===== config.mk =====
export PLATFORM = asap7
export DESIGN_NAME = alarm_tone_sequencer
export DESIGN_NICKNAME = d
export VERILOG_FILES = /design/src/rtl/alarm_tone_sequencer.sv
export SDC_FILE = /design/constraint.sdc
export NUM_CORES = 1
export LEC_CHECK = 0
export ABC_AREA = 0
export BUFFER_PORTS_ARGS = -buffer_cell BUFx2_ASAP7_75t_R
export CORE_MARGIN = 2
export CORE_UTILIZATION = 60
export CORNER = BC
export DETAILED_ROUTE_END_ITERATION = 8
export PLACE_DENSITY = 0.8
export SETUP_SLACK_MARGIN = 15.0
export SLEW_MARGIN = 30
export SYNTH_ARGS = -nofsm -noshare
export SYNTH_HDL_FRONTEND = slang
export SYNTH_SLANG_ARGS = --single-unit
export TNS_END_PERCENT = 30

===== constraint.sdc =====
# times in ps, capacitances in fF
create_clock -name clk -period 290 [get_ports clk]
set_input_delay 58 -clock clk [delete_from_list [all_inputs] [get_ports clk]]
set_output_delay 58 -clock clk [all_outputs]
set_load 10 [all_outputs]

===== src/rtl/alarm_tone_sequencer.sv =====
// Alarm tone sequencer: per-zone square-wave beep/gap patterns on one piezo pin with
// higher-zone pre-emption. Optional macro ALARM_LATCH_EN adds a HOLD/repeat state and ack.
module alarm_tone_sequencer #(
  parameter logic [11:0] DIV_Z1   = 12'd50,
  parameter logic [11:0] DIV_Z2   = 12'd35,
  parameter logic [11:0] DIV_Z3   = 12'd25,
  parameter logic [15:0] BEEP_LEN = 16'd2000,
  parameter logic [15:0] GAP_LEN  = 16'd1000,
  parameter logic [3:0]  REPEATS  = 4'd3
) (
  input  logic       clk,
  input  logic       rst_n,
  input  logic       ena,
  input  logic [2:0] zone_req,
  input  logic       ack,
  output logic       tone_out,
  output logic       tone_active,
  output logic [1:0] zone_latched,
  output logic [7:0] alarm_count
);

  // state | meaning
  // IDLE  | silent, waiting for a request edge
  // BEEP  | tone toggling at the latched zone's pitch
  // GAP   | silence between beeps
  // HOLD  | pattern finished, silent pause before repeating (latching build only)
  typedef enum logic [1:0] {IDLE, BEEP, GAP, HOLD} state_t;

  state_t      state, state_n;
  logic [2:0]  req_prev;
  logic [3:0]  beep_idx, beep_n;
  logic [15:0] dur_cnt, dur_n;
  logic [11:0] div_cnt, div_n, div_lim;
  logic        tone_n;
  logic [1:0]  zone_n, cand;
  logic [7:0]  count_n;
  logic [2:0]  rise;
  logic        accept;

  assign rise = zone_req & ~req_prev;

  always_comb begin
    cand = 2'd0;
    if (rise[2])      cand = 2'd3;
    else if (rise[1]) cand = 2'd2;
    else if (rise[0]) cand = 2'd1;
  end

  assign accept = (cand != 2'd0) && ((state == IDLE) || (cand > zone_latched));

  always_comb begin
    case (zone_latched)
      2'd2:    div_lim = DIV_Z2 - 12'd1;
      2'd3:    div_lim = DIV_Z3 - 12'd1;
      default: div_lim = DIV_Z1 - 12'd1;
    endcase
  end

  always_comb begin
    state_n = state;
    zone_n  = zone_latched;
    count_n = alarm_count;
    beep_n  = beep_idx;
    dur_n   = dur_cnt;
    div_n   = div_cnt;
    tone_n  = tone_out;

    case (state)
      BEEP: begin
        if (dur_cnt == BEEP_LEN - 16'd1) begin
          state_n = GAP;
          tone_n  = 1'b0;
          dur_n   = 16'd0;
          beep_n  = beep_idx + 4'd1;
        end else begin
          dur_n = dur_cnt + 16'd1;
          if (div_cnt == div_lim) begin
            tone_n = ~tone_out;
            div_n  = 12'd0;
          end else begin
            div_n = div_cnt + 12'd1;
          end
        end
      end
      GAP: begin
        tone_n = 1'b0;
        if (dur_cnt == GAP_LEN - 16'd1) begin
          dur_n = 16'd0;
          if (beep_idx < REPEATS) begin
            state_n = BEEP;
            tone_n  = 1'b1;
            div_n   = 12'd0;
          end else begin
`ifdef ALARM_LATCH_EN
            state_n = HOLD;
`else
            state_n = IDLE;
            zone_n  = 2'd0;
`endif
          end
        end else begin
          dur_n = dur_cnt + 16'd1;
        end
      end
`ifdef ALARM_LATCH_EN
      HOLD: begin
        tone_n = 1'b0;
        if (dur_cnt == GAP_LEN - 16'd1) begin
          state_n = BEEP;
          dur_n   = 16'd0;
          beep_n  = 4'd0;
          div_n   = 12'd0;
          tone_n  = 1'b1;
        end else begin
          dur_n = dur_cnt + 16'd1;
        end
      end
`endif
      default: begin
        state_n = IDLE;
        tone_n  = 1'b0;
      end
    endcase

    if (accept) begin
      state_n = BEEP;
      zone_n  = cand;
      count_n = (alarm_count == 8'hFF) ? alarm_count : alarm_count + 8'd1;
      beep_n  = 4'd0;
      dur_n   = 16'd0;
      div_n   = 12'd0;
      tone_n  = 1'b1;
    end

`ifdef ALARM_LATCH_EN
    // Acknowledge overrides a same-cycle accept; the overridden event is not counted.
    if (ack && (state != IDLE)) begin
      state_n = IDLE;
      zone_n  = 2'd0;
      count_n = alarm_count;
      beep_n  = 4'd0;
      dur_n   = 16'd0;
      div_n   = 12'd0;
      tone_n  = 1'b0;
    end
`endif
  end

`ifndef ALARM_LATCH_EN
  logic unused_ack;
  assign unused_ack = ack;
`endif

  always_ff @(posedge clk or negedge rst_n) begin
    if (!rst_n) begin
      state        <= IDLE;
      req_prev     <= 3'd0;
      zone_latched <= 2'd0;
      alarm_count  <= 8'd0;
      beep_idx     <= 4'd0;
      dur_cnt      <= 16'd0;
      div_cnt      <= 12'd0;
      tone_out     <= 1'b0;
      tone_active  <= 1'b0;
    end else if (ena) begin
      state        <= state_n;
      req_prev     <= zone_req;
      zone_latched <= zone_n;
      alarm_count  <= count_n;
      beep_idx     <= beep_n;
      dur_cnt      <= dur_n;
      div_cnt      <= div_n;
      tone_out     <= tone_n;
      tone_active  <= (state_n != IDLE);
    end
  end

endmodule


Word level (Yosys, flattened, before mapping)
Cells that the tools add are included.
{"block": "word_totals", "register_bits": 49, "elab_cells": 80, "in_bits": 7, "output_inout_bits": 12}
{"block": "classes", "muxes": 32, "magnitude_cmp": 2, "n_eq_ne": 13, "n_reduce_logical": 16, "n_addsub": 4, "bitwise_logic": 4}
{"cell": "12-bit two-way mux", "n": 5}
{"cell": "16-bit two-way mux", "n": 3}
{"cell": "16-bit case mux with 2 select lines", "n": 1}
{"cell": "12-bit case mux with 2 select lines", "n": 1}
{"cell": "2-bit two-way mux", "n": 9}
{"cell": "16-bit by 1-bit adder with 16-bit output, second input constant", "n": 1}
{"cell": "16-bit by 10-bit equality test with 1-bit output, second input constant", "n": 1}
{"cell": "16-bit by 11-bit equality test with 1-bit output, second input constant", "n": 1}
{"cell": "12-bit by 1-bit adder with 12-bit output, second input constant", "n": 1}
{"cell": "12-bit equality test", "n": 1}
{"cell": "4-bit two-way mux", "n": 3}
{"cell": "6-bit case mux with 2 select lines", "n": 1}
{"cell": "2-bit nonzero test", "n": 6}
{"cell": "3-bit inequality test, second input constant", "n": 3}
{"cell": "8-bit by 1-bit adder with 8-bit output, second input constant", "n": 1}
{"cell": "8-bit equality test, second input constant", "n": 1}
{"cell": "1-bit two-way mux", "n": 7}
{"cell": "2-bit equality test, second input constant", "n": 3}
{"cell": "3-bit AND reduction", "n": 2}
{"cell": "5-bit AND reduction", "n": 1}
{"cell": "4-bit by 1-bit adder with 4-bit output, second input constant", "n": 1}
{"cell": "4-bit by 2-bit less-than comparator with 1-bit output, second input constant", "n": 1}
{"cell": "4-bit inequality test, second input constant", "n": 1}
{"cell": "2-bit case mux with 2 select lines", "n": 1}
{"cell": "13 further kinds", "n": 15}

Logic depth before layout (Yosys ltp)
Gate-level depths: netlist (run 1).
{"block": "depth", "ltp_word": 10, "ltp_mapped": 9}

Least setup slack after synthesis (run 1)
OpenSTA, ideal clock, no wires.
{"block": "synth_path", "path_type": "flip-flop to flip-flop", "startpoint": "register dur_cnt[0]", "endpoint": "register div_cnt[0]", "setup_ps": 15.2, "required_time_ps": 274.8, "t_arrival_ps": 231.2, "path_stages_with_launch": 10, "synth_period_minus_slack_ps": 246.4, "slack_ps": 43.6, "path_cell_list": "DFFASRHQNx1 > BUFx6f > OR4x1 > OR4x1 > OA211x2 > BUFx3 > OA31x2 > BUFx6f > AND2x2 > AOI21x1"}
{"block": "synth_between", "elab_chain_cells": 3, "word_cells_on_any_way": 5}
{"item": "from (decl)", "line_no": "32", "source": "logic [15:0] dur_cnt, dur_n;"}
{"item": "from (signal assigned)", "line_no": "171", "source": "dur_cnt <= dur_n;"}
{"item": "16-bit by 10-bit equality test with 1-bit output or 16-bit by 11-bit equality test with 1-bit output (tied branches)", "line_no": "87, 70"}
{"item": "3-bit inequality test (no source line)"}
{"item": "5-bit AND reduction (no source line) (*)"}
{"item": "to (signal assigned)", "line_no": "172", "source": "div_cnt <= div_n;"}
{"item": "to (decl)", "line_no": "33", "source": "logic [11:0] div_cnt, div_n, div_lim;"}
Mark *: on every way between the ends. The rest lies on a longest branch, timed or not.
A chain may end at the register's enable or synchronous reset.

Worst setup path in the final report (run 1)
{"block": "layout_path", "startpoint": "register dur_cnt[1]", "endpoint": "register div_cnt[9]"}
The elaborated chain is that of the path after synthesis.

==> results of run 1 <==
stage by stage:
step | util, % | hold WS, ps | cells
3_5_place_dp | 68.6 | 41.4 | 450
3_3_place_gp | 68.6 | 42.0 | 450
6_report | 69.4 | 28.6 | 456
5_1_grt | 69.4 | 26.2 | 456
2_1_floorplan | - | 40.0 | 384
4_1_cts | 69.4 | 28.4 | 456
kinds of logic (layout without fill, tap and decap cells):
kind of cell	Yosys count	after routing	share of synthesized area (%)
XOR/XNOR	6	6	2.10
buffers and inverters	56	66	6.89
AND/OR/NAND/NOR	123	123	25.6
flip-flops	49	49	40.5
other	1	49	0.0953
AO/OA/AOI/OAI	101	101	24.9
area by class of cell:
class / count / area [sq um]
tie cells: 49 / 2.14
multi-input cells: 230 / 24.1
flip-flops and latches: 49 / 18.6
repair buffers: 20 / 1.50
fillers: 394 / 22.3
well taps: 62 / 1.81
inverters: 40 / 1.75
clock buffers: 6 / 0.598
synthesized netlist by cell type, drive strengths merged, types with 6 or more instances:
master / count / area share [%]
OAI22: 6 / 1.9
NAND2: 18 / 3.6
OAI21: 17 / 4.3
DFFASRHQN: 49 / 40
OR4: 13 / 3.0
OR3: 15 / 3.0
NOR2: 20 / 3.8
AND3: 8 / 1.5
AND4: 12 / 2.7
BUF: 16 / 3.1
OA21: 20 / 4.4
OR2: 13 / 2.5
AO21: 34 / 6.5
AND2: 15 / 2.9
INV: 40 / 3.8
layer usage:
layer | vias up | track usage (%)
M1 | 1242 | -
M2 | 1782 | 12.9
M3 | 172 | 13.0
M4 | 22 | 1.40
M5 | 0 | 1.16
M6 | 0 | 0
M7 | - | 0
how the worst min path moves through the flow:
| stage | end |
|---|---|
| floorplan | alarm_count[6] |
| global placement | div_cnt[11] |
| CTS | req_prev[0] |
| finish | req_prev[0] |
| global route | req_prev[0] |
| detailed placement | alarm_count[6] |
sequential cells by signal, summed over array words and instances, names as in the netlist, 2 cells and up:
register      count
dur_cnt          16
state             2
div_cnt          12
zone_latched      2
alarm_count       8
req_prev          3
beep_idx          4
report_power, final:
group	switching (mW)	internal, mW	total, mW	leakage [nW]
logic	0.314	0.211	0.525	18.5
clock network	0.0765	0.0470	0.123	0.446
registers	0.0945	0.279	0.374	5.32
critical path, delay by kind of cell (launching register included):
family          cells  cell delay [ps]
simple gates        3              104
compound gates      3               89
flops               1               64
cells in the final DEF (no fill, tap or decap), types with 2 or more instances in the layout:
master / synthesis / layout
OAI22x1: 6 / 6
XOR2x2: 2 / 2
NAND2x1: 17 / 17
NOR2x1: 20 / 20
AND5x1: 2 / 2
AND2x2: 15 / 15
OAI21x1: 17 / 17
OR3x1: 13 / 13
DFFASRHQNx1: 49 / 49
INVx1: 40 / 40
BUFx2: 11 / 22
OA31x2: 2 / 2
OR5x1: 2 / 2
OR4x2: 2 / 2
AOI21x1: 5 / 5
TIEHIx1: 1 / 49
OR2x2: 12 / 12
OR4x1: 11 / 11
BUFx3: 2 / 3
OA21x2: 20 / 20
AND3x1: 8 / 8
AO22x1: 4 / 4
AND4x1: 12 / 12
XNOR2x2: 4 / 4
NOR3x1: 3 / 3
OA211x2: 5 / 5
AO21x1: 34 / 34
==> impl_metrics.yaml, run 1 <==
cts:
  postCtsSetupRepairBufs: 0
  cts.sinks: 49
  cts_max_path_buffers: 2
  holdBufCountCts: 0
  cts.htree.levels: 2
  clock_latency_ps: 41
  numCtsBuffers: 5
  root_buffer: "BUFx2"
  cts_resized: 0
  cts.reportedPaths.clkPinSlew_ps: 30
  tritoncts: "done"
min_path:
  hold_depth: 2
  hold_start: "zone_req[0]"
  hp-class: "in2reg"
timing:
  period_minus_slack_ps: 264
  maxSlewHeadroom_pct: 48.3
  hold_viol: 0
  max_freq_mhz: 3790
  final.setup.worst_slack_ps: 26.4
  clock_skew_ps: 4.37
  rsz0062_at_grt: "no"
  fin_crit_sh_pct: 90.9
  drv_slew: 0
  setup_tns_ps: 0
  worst_pin_slew_ps: 165
  setup_viol: 0
worst_setup_path:
  path_cells: "OR4x1 > OR4x1 > OA211x2 > OA31x2 > NAND2x2 > OAI22x1"
  crit_end: "div_cnt[9]"
  slowest_delay_ps: 64
  required_ps: 327
  crit_start: "dur_cnt[1]"
  cp_max_fo: 17
  cpMostUsedCell: "OR4x1"
  rrSetupSlack_ps: 26
  worst-r2r-cell-count: 6
  worst_ep_arrival_time_ps: 301
  rr_endpoint: "div_cnt[9]"
  cp_slowest_cell: "DFFASRHQNx1"
  cp-start-kind: "flop"
  critPathKind: "reg2reg"
  timing.rr.start: "dur_cnt[1]"
  cp-end-kind: "flop"
floorplanning:
  num_rows: 31
  die_w_um: 12.7
  coreArea_sq_um: 72.8
  fp.dieH_um: 12.7
  die-area_sq_um: 162
  start_util_pct: 63.1
  io_pins: 19
power_and_ir_drop:
  powerDensity_nw_per_um2: 20200
  peakVddDrop_uv: 4800
  finalPower_mw: 1.02
  leakage_nw: 24.2
route:
  viasPerCell: 7.06
  routed_wl_um: 787
  drc: 0
  top_layer: "M5"
  drt-pass1-iter-count: 4
  avgRoutedWirePerCell_um: 1.73
  vias: 3218
  drtIter0Drc: 92
  m4WireLength_um: 54
  ant_nets: 0
  wl_m2_um: 287
  m3WireLength_um: 427
global_routing:
  gr-total-overflow: 0
  grt_usage_pct: 5.90
  grt_pass1_vias: 2984
  grt_max_degree: 50
  grt_pass1_wl_um: 1330
synth:
  ys_types: 42
  syn_area_per_cell_sq_um: 0.137
  synth_ff_type: "DFFASRHQNx1"
  yosys_warnings: 1
  netlist_area_sq_um: 45.9
  netlist_instances: 336
  ys_seq_elements: 49
  seq_area_frac_synth_pct: 40.5
  ys_async_sr_fraction_pct: 100
run:
  cap_violations: 0
place:
  place_congestion: 0.541
  placed_area_sq_um: 49.9
  dp_worst_setup_slack_ps: 33.3
  dp_hpwl_um: 579
  portBuffers: 17
cells_and_area:
  nNetsFinal: 402
  antenna_cells: 0
  syn2layout_area_growth_pct: 10.0
  drive_gt1_share_pct: 24.9
  fin_area_sq_um: 50.5
status:
  status: "finished clean"
Power figures use the tool's default switching activity.
==> run 2: changes to the inputs <==
- CTS_BUF_LIST: not set -> BUFx4_ASAP7_75t_R BUFx8_ASAP7_75t_R BUFx16f_ASAP7_75t_R
- GPL_TIMING_DRIVEN: not set -> 0
- clock period: 290 -> 270 ps (I/O delays scaled with it)
==> run 2 against run 1 <==
  * Setup slack got worse by 7.0 ps
  * Cell count increased by 5.3%
  * Routed wire length increased by 5.1%
  * Via count grew 3.7%
  * Largest cell class unchanged
  * Sequential share of layout area decreased by 1.6 points
  * Clock-buffer cell count unchanged
  * Combinational power rose by 24%
  * Critical endpoint is now div_cnt[0]
  * Fmax up 5.2%
  * Critical path type unchanged
  * Register-to-register slack got worse by 7 ps
  * First-iteration DRC count fell by 38%
==> impl_metrics.yaml, run 2 (synthesized netlist as in run 1, its figures left out) <==
cts:
  cts_resized: 0
  tritoncts: "done"
  clock_latency_ps: 44
  cts.sinks: 49
  cts_max_path_buffers: 2
  numCtsBuffers: 5
  cts.htree.levels: 2
  cts.reportedPaths.clkPinSlew_ps: 21
  root_buffer: "BUFx4"
cells_and_area:
  nNetsFinal: 424
  drive_gt1_share_pct: 29.2
  layout_common_cells: "DFFASRHQNx1 (49), TIEHIx1 (49), INVx1 (40)"
  largest_register: "dur_cnt"
  syn2layout_area_growth_pct: 14.9
  fin_cells: 480
  fin_area_sq_um: 52.8
  fillers: 411
  antenna_cells: 0
  reg_top3: "dur_cnt x16, div_cnt x12, alarm_count x8"
  fin_util_pct: 72.5
  largest_reg_flops: 16
route:
  avgRoutedWirePerCell_um: 1.72
  routed_wl_um: 827
  ant_nets: 0
  drt-pass1-iter-count: 4
  drtIter0Drc: 57
  viasPerCell: 6.95
  drc: 0
  vias: 3337
worst_setup_path:
  cp-start-kind: "flop"
  critPathKind: "reg2reg"
  rr_endpoint: "div_cnt[0]"
  required_ps: 301
  timing.rr.start: "dur_cnt[0]"
  rrSetupSlack_ps: 19
  worst-r2r-cell-count: 9
  cp-end-kind: "flop"
  cp_max_fo: 9
  crit_start: "dur_cnt[0]"
  worst_ep_arrival_time_ps: 281
min_path:
  holdPathEnd: "req_prev[1]"
  hold_depth: 2
  hp-class: "in2reg"
  hold_start: "zone_req[1]"
timing:
  hold_viol: 0
  fin_crit_sh_pct: 92.8
  worst_pin_slew_ps: 166
  max_freq_mhz: 3990
  clock_skew_ps: 3.04
  period_minus_slack_ps: 251
  rsz0062_at_grt: "no"
  maxSlewHeadroom_pct: 48.0
  drv_slew: 0
  setup_viol: 0
  setup_tns_ps: 0
status:
  status: "finished clean"
power_and_ir_drop:
  leakage_nw: 26.4
  powerDensity_nw_per_um2: 22300
  peakVddDrop_uv: 5090
floorplanning:
  die_w_um: 12.7
  die-area_sq_um: 162
  io_pins: 19
  num_rows: 31
  fp.dieH_um: 12.7
  coreArea_sq_um: 72.8
  start_util_pct: 63.1
global_routing:
  grt_pass1_vias: 3052
  grt_usage_pct: 6.10
  gr-total-overflow: 0
  grt_max_degree: 50
  grt_pass1_wl_um: 1370
place:
  place_congestion: 0.562
  placed_area_sq_um: 51.0
  placed_cells: 462
  portBuffers: 16
  dp_hpwl_um: 610
run:
  cap_violations: 0
[run 2: cell count changes in the layout (fill, tap and decap cells not counted)]
cell and change:
BUFx12 -1, INVx4 +1, BUFx3 +8, BUFx2 +5, INVx3 +1, BUFx6f +4
BUFx8 +1, BUFx4 +5
[run 2: layout make-up]
class                      instances  area (sq um)  area share, %
multi-input combinational        230          24.1           45.7
sequential                        49          18.6           35.2
tie                               49          2.14           4.06
clock inverter                     2         0.160          0.304
clock buffer                       6         0.685           1.30
inverter                          40          1.75           3.32
buffer                            16          1.41           2.68
tap                               62          1.81           3.43
timing repair buffer              26          2.10           3.98
[run 2: repair_timing]
| action | in CTS | in global routing |
|---|---|---|
| hold buffers | 0 | 0 |
| setup buffers | 1 | 9 |
| endpoints found under the hold margin | 0 | 0 |
| endpoints found under the setup margin | 9 | 9 |
| pin swaps | 0 | 5 |
[run 2: per-stage QoR]
step | total power, mW | setup slack [ps] | hold slack (ps)
5_1_grt | 1.22 | 14.8 | 24.0
3_3_place_gp | 0.993 | 10.8 | 42.0
3_5_place_dp | 1.00 | 9.61 | 41.2
6_report | 1.18 | 19.4 | 25.0
2_1_floorplan | 0.910 | 23.6 | 37.1
4_1_cts | 1.16 | 13.2 | 24.3
[run 2: worst max-delay path, cell delays in order (launching register included)]
cell,delay [ps]
DFFASRHQNx1,45
BUFx6f,17
OR4x1,32
OR4x1,31
OA211x2,25
BUFx3,18
OA31x2,22
BUFx6f,18
AND2x2,17
AOI21x1,9
[run 2: worst max-delay path by stage]
| stage | slack (ps) | cells after the start | end |
|---|---|---|---|
| after detailed placement | 10 | 8 | div_cnt[0] |
| after floorplan | 24 | 9 | div_cnt[0] |
| after CTS | 13 | 7 | dur_cnt[15] |
| after global routing | 15 | 9 | div_cnt[0] |
| final | 19 | 9 | div_cnt[0] |
| after global placement | 11 | 8 | div_cnt[0] |
[run 2: power by group]
group	internal [mW]	switching, mW
Sequential	0.300	0.0722
Combinational	0.269	0.380
Clock	0.0657	0.0914
[run 2: per-layer routing]
| layer | wire (um) | global-route usage, % |
|---|---|---|
| M5 | 21 | 1.43 |
| M4 | 60 | 1.45 |
| M7 | 0 | 0 |
| M6 | 0 | 0 |
| M2 | 299 | 12.9 |
| M3 | 446 | 13.6 |
==> run 3: changes to the inputs <==
- CAP_MARGIN: not set -> 25
- CELL_PAD_IN_SITES_DETAIL_PLACEMENT: not set -> 0
- CELL_PAD_IN_SITES_GLOBAL_PLACEMENT: not set -> 1
- CORE_UTILIZATION: 60 -> 50
- PLACE_DENSITY: 0.8 -> not set
- PLACE_DENSITY_LB_ADDON: not set -> 0.1
==> run 3 against run 2 <==
  * Largest cell class unchanged
  * Sequential power is essentially flat
  * Combinational power hardly changed
  * Fmax grew 0.32%
  * Sequential share of layout area increased by 0.068 points
  * Via count down 1.2%
  * Global-route usage down 0.46 points
  * Critical path depth unchanged
  * Design area fell by 0.19%
  * Register-to-register slack barely moved
  * Flip-flop and latch count is the same
  * Setup slack improved by 0.80 ps
==> impl_metrics.yaml, run 3 (synthesized netlist as in run 1, its figures left out) <==
timing:
  rsz0062_at_grt: "yes"
  hold_viol: 0
  worst_pin_slew_ps: 163
  period_minus_slack_ps: 250
  fin_crit_sh_pct: 92.5
  drv_slew: 0
  clock_skew_ps: 2.44
  maxSlewHeadroom_pct: 49.1
  max_freq_mhz: 4000
  final.setup.worst_slack_ps: 20.2
  setup_tns_ps: 0
  setup_viol: 0
global_routing:
  grt_max_degree: 50
  gr-total-overflow: 0
  grt_pass1_wl_um: 1400
  grt_usage_pct: 5.64
  grt_pass1_vias: 3005
floorplanning:
  coreArea_sq_um: 87.2
  num_rows: 34
  io_pins: 19
  die_w_um: 13.6
  start_util_pct: 52.6
  fp.dieH_um: 13.6
  die-area_sq_um: 184
cells_and_area:
  fillers: 522
  largest_register: "dur_cnt"
  reg_top3: "dur_cnt x16, div_cnt x12, alarm_count x8"
  antenna_cells: 0
  drive_gt1_share_pct: 28.7
  nNetsFinal: 423
  fin_area_sq_um: 52.7
  syn2layout_area_growth_pct: 14.7
  layout_common_cells: "DFFASRHQNx1 (49), TIEHIx1 (49), INVx1 (40)"
  multi_input_comb_area_sq_um: 24.1
  seq_area_sq_um: 18.6
  largest_reg_flops: 16
worst_setup_path:
  cp_slowest_cell: "DFFASRHQNx1"
  cp-start-kind: "flop"
  worst-r2r-cell-count: 9
  worst_ep_arrival_time_ps: 289
  cp-end-kind: "flop"
  timing.rr.start: "dur_cnt[0]"
  crit_family: "simple AND/OR/NAND/NOR gates"
  cp.depth: 9
  cp_max_fo: 7
  required_ps: 309
  rr_endpoint: "div_cnt[9]"
  crit_start: "dur_cnt[0]"
  critPathKind: "reg2reg"
  cpMostUsedCell: "BUFx6f"
  crit_end: "div_cnt[9]"
  crit_buf_inv: 3
  rrSetupSlack_ps: 20
  path_cells: "BUFx6f > OR4x1 > OR4x1 > OA211x2 > BUFx6f > OA31x2 > BUFx6f > NAND2x2 > OAI22x1"
  slowest_delay_ps: 45
route:
  viasPerCell: 6.83
  drtIter0Drc: 75
  vias: 3298
  drt-pass1-iter-count: 3
  routed_wl_um: 841
  ant_nets: 0
  avgRoutedWirePerCell_um: 1.74
  drc: 0
power_and_ir_drop:
  internal_power_uw: 616
  peakVddDrop_uv: 8190
  clkPwrFrac_pct: 11.2
  power_frac_comb_pct: 56.5
  power.share.switching_pct: 46.4
  finalPower_mw: 1.15
  p_switching_uw: 533
  leakage_nw: 26.1
  powerDensity_nw_per_um2: 21800
  power_frac_seq_pct: 32.3
place:
  dp_hpwl_um: 606
  dp_worst_setup_slack_ps: 8.88
  placed_area_sq_um: 51.2
  portBuffers: 16
  place_congestion: 0.552
status:
  status: "finished clean"
cts:
  cts.sinks: 49
  tritoncts: "done"
  numCtsBuffers: 5
  cts.htree.levels: 2
  cts.reportedPaths.clkPinSlew_ps: 19
  root_buffer: "BUFx4"
  clock_latency_ps: 43
  cts_max_path_buffers: 2
min_path:
  hp-class: "in2reg"
run:
  cap_violations: 0
[run 3: changes by cell type in the layout (fill, tap and decap cells not counted), sizes merged]
cell	previous run	this run
BUF	48	46
INV	42	41
[run 3: layout make-up]
cell class                      instances  area share [%]
Inverter                               40            3.32
Buffer                                 16            2.80
Clock inverter                          1           0.111
Multi-Input combinational cell        230            45.8
Tap cell                               68            3.77
Tie cell                               49            4.07
Clock buffer                            5           0.969
Timing Repair Buffer                   25            3.88
Sequential cell                        49            35.3
[run 3: per-layer routing]
metal | vias up | track usage [%] | wire (um)
M1 | 1284 | - | -
M2 | 1875 | 13.5 | 360
M3 | 123 | 11.4 | 419
M4 | 16 | 1.20 | 44
M5 | 0 | 1.25 | 17
M6 | 0 | 0 | 0
M7 | - | 0 | 0
[run 3: power by group through the flow]
stage,registers [mW],logic (mW),clock network [mW]
floorplan,0.370,0.539,0
CTS,0.373,0.628,0.131
finish,0.371,0.649,0.129
global route,0.377,0.675,0.139
detailed placement,0.379,0.622,0
global placement,0.379,0.617,0
[run 3: worst min path at each step]
stage | cells after the start | slack [ps] | from | endpoint
after CTS | 2 | 23 | zone_req[0] | req_prev[0]
after global routing | 2 | 23 | zone_req[0] | req_prev[0]
final | 2 | 24 | zone_req[0] | req_prev[0]
after floorplan | 0 | 37 | rst_n | alarm_count[0]
after global placement | 1 | 42 | alarm_count[7] | alarm_count[6]
after detailed placement | 1 | 43 | alarm_count[7] | alarm_count[6]
[run 3: timing repair]
item                       4_1_cts  5_1_grt
setup endpoints to repair        9       12
pin swaps                        1        3
setup buffers                    3        5
gates resized for setup          0        4
hold buffers                     0        0
gates cloned                     0        1
[run 3: through the flow]
stage	std cells	hold slack [ps]	util (%)
floorplan	384	37.1	-
global placement	468	42.1	58.6
detailed placement	468	43.1	58.6
CTS	477	23.4	59.7
global route	483	22.6	60.4
finish	483	23.9	60.4
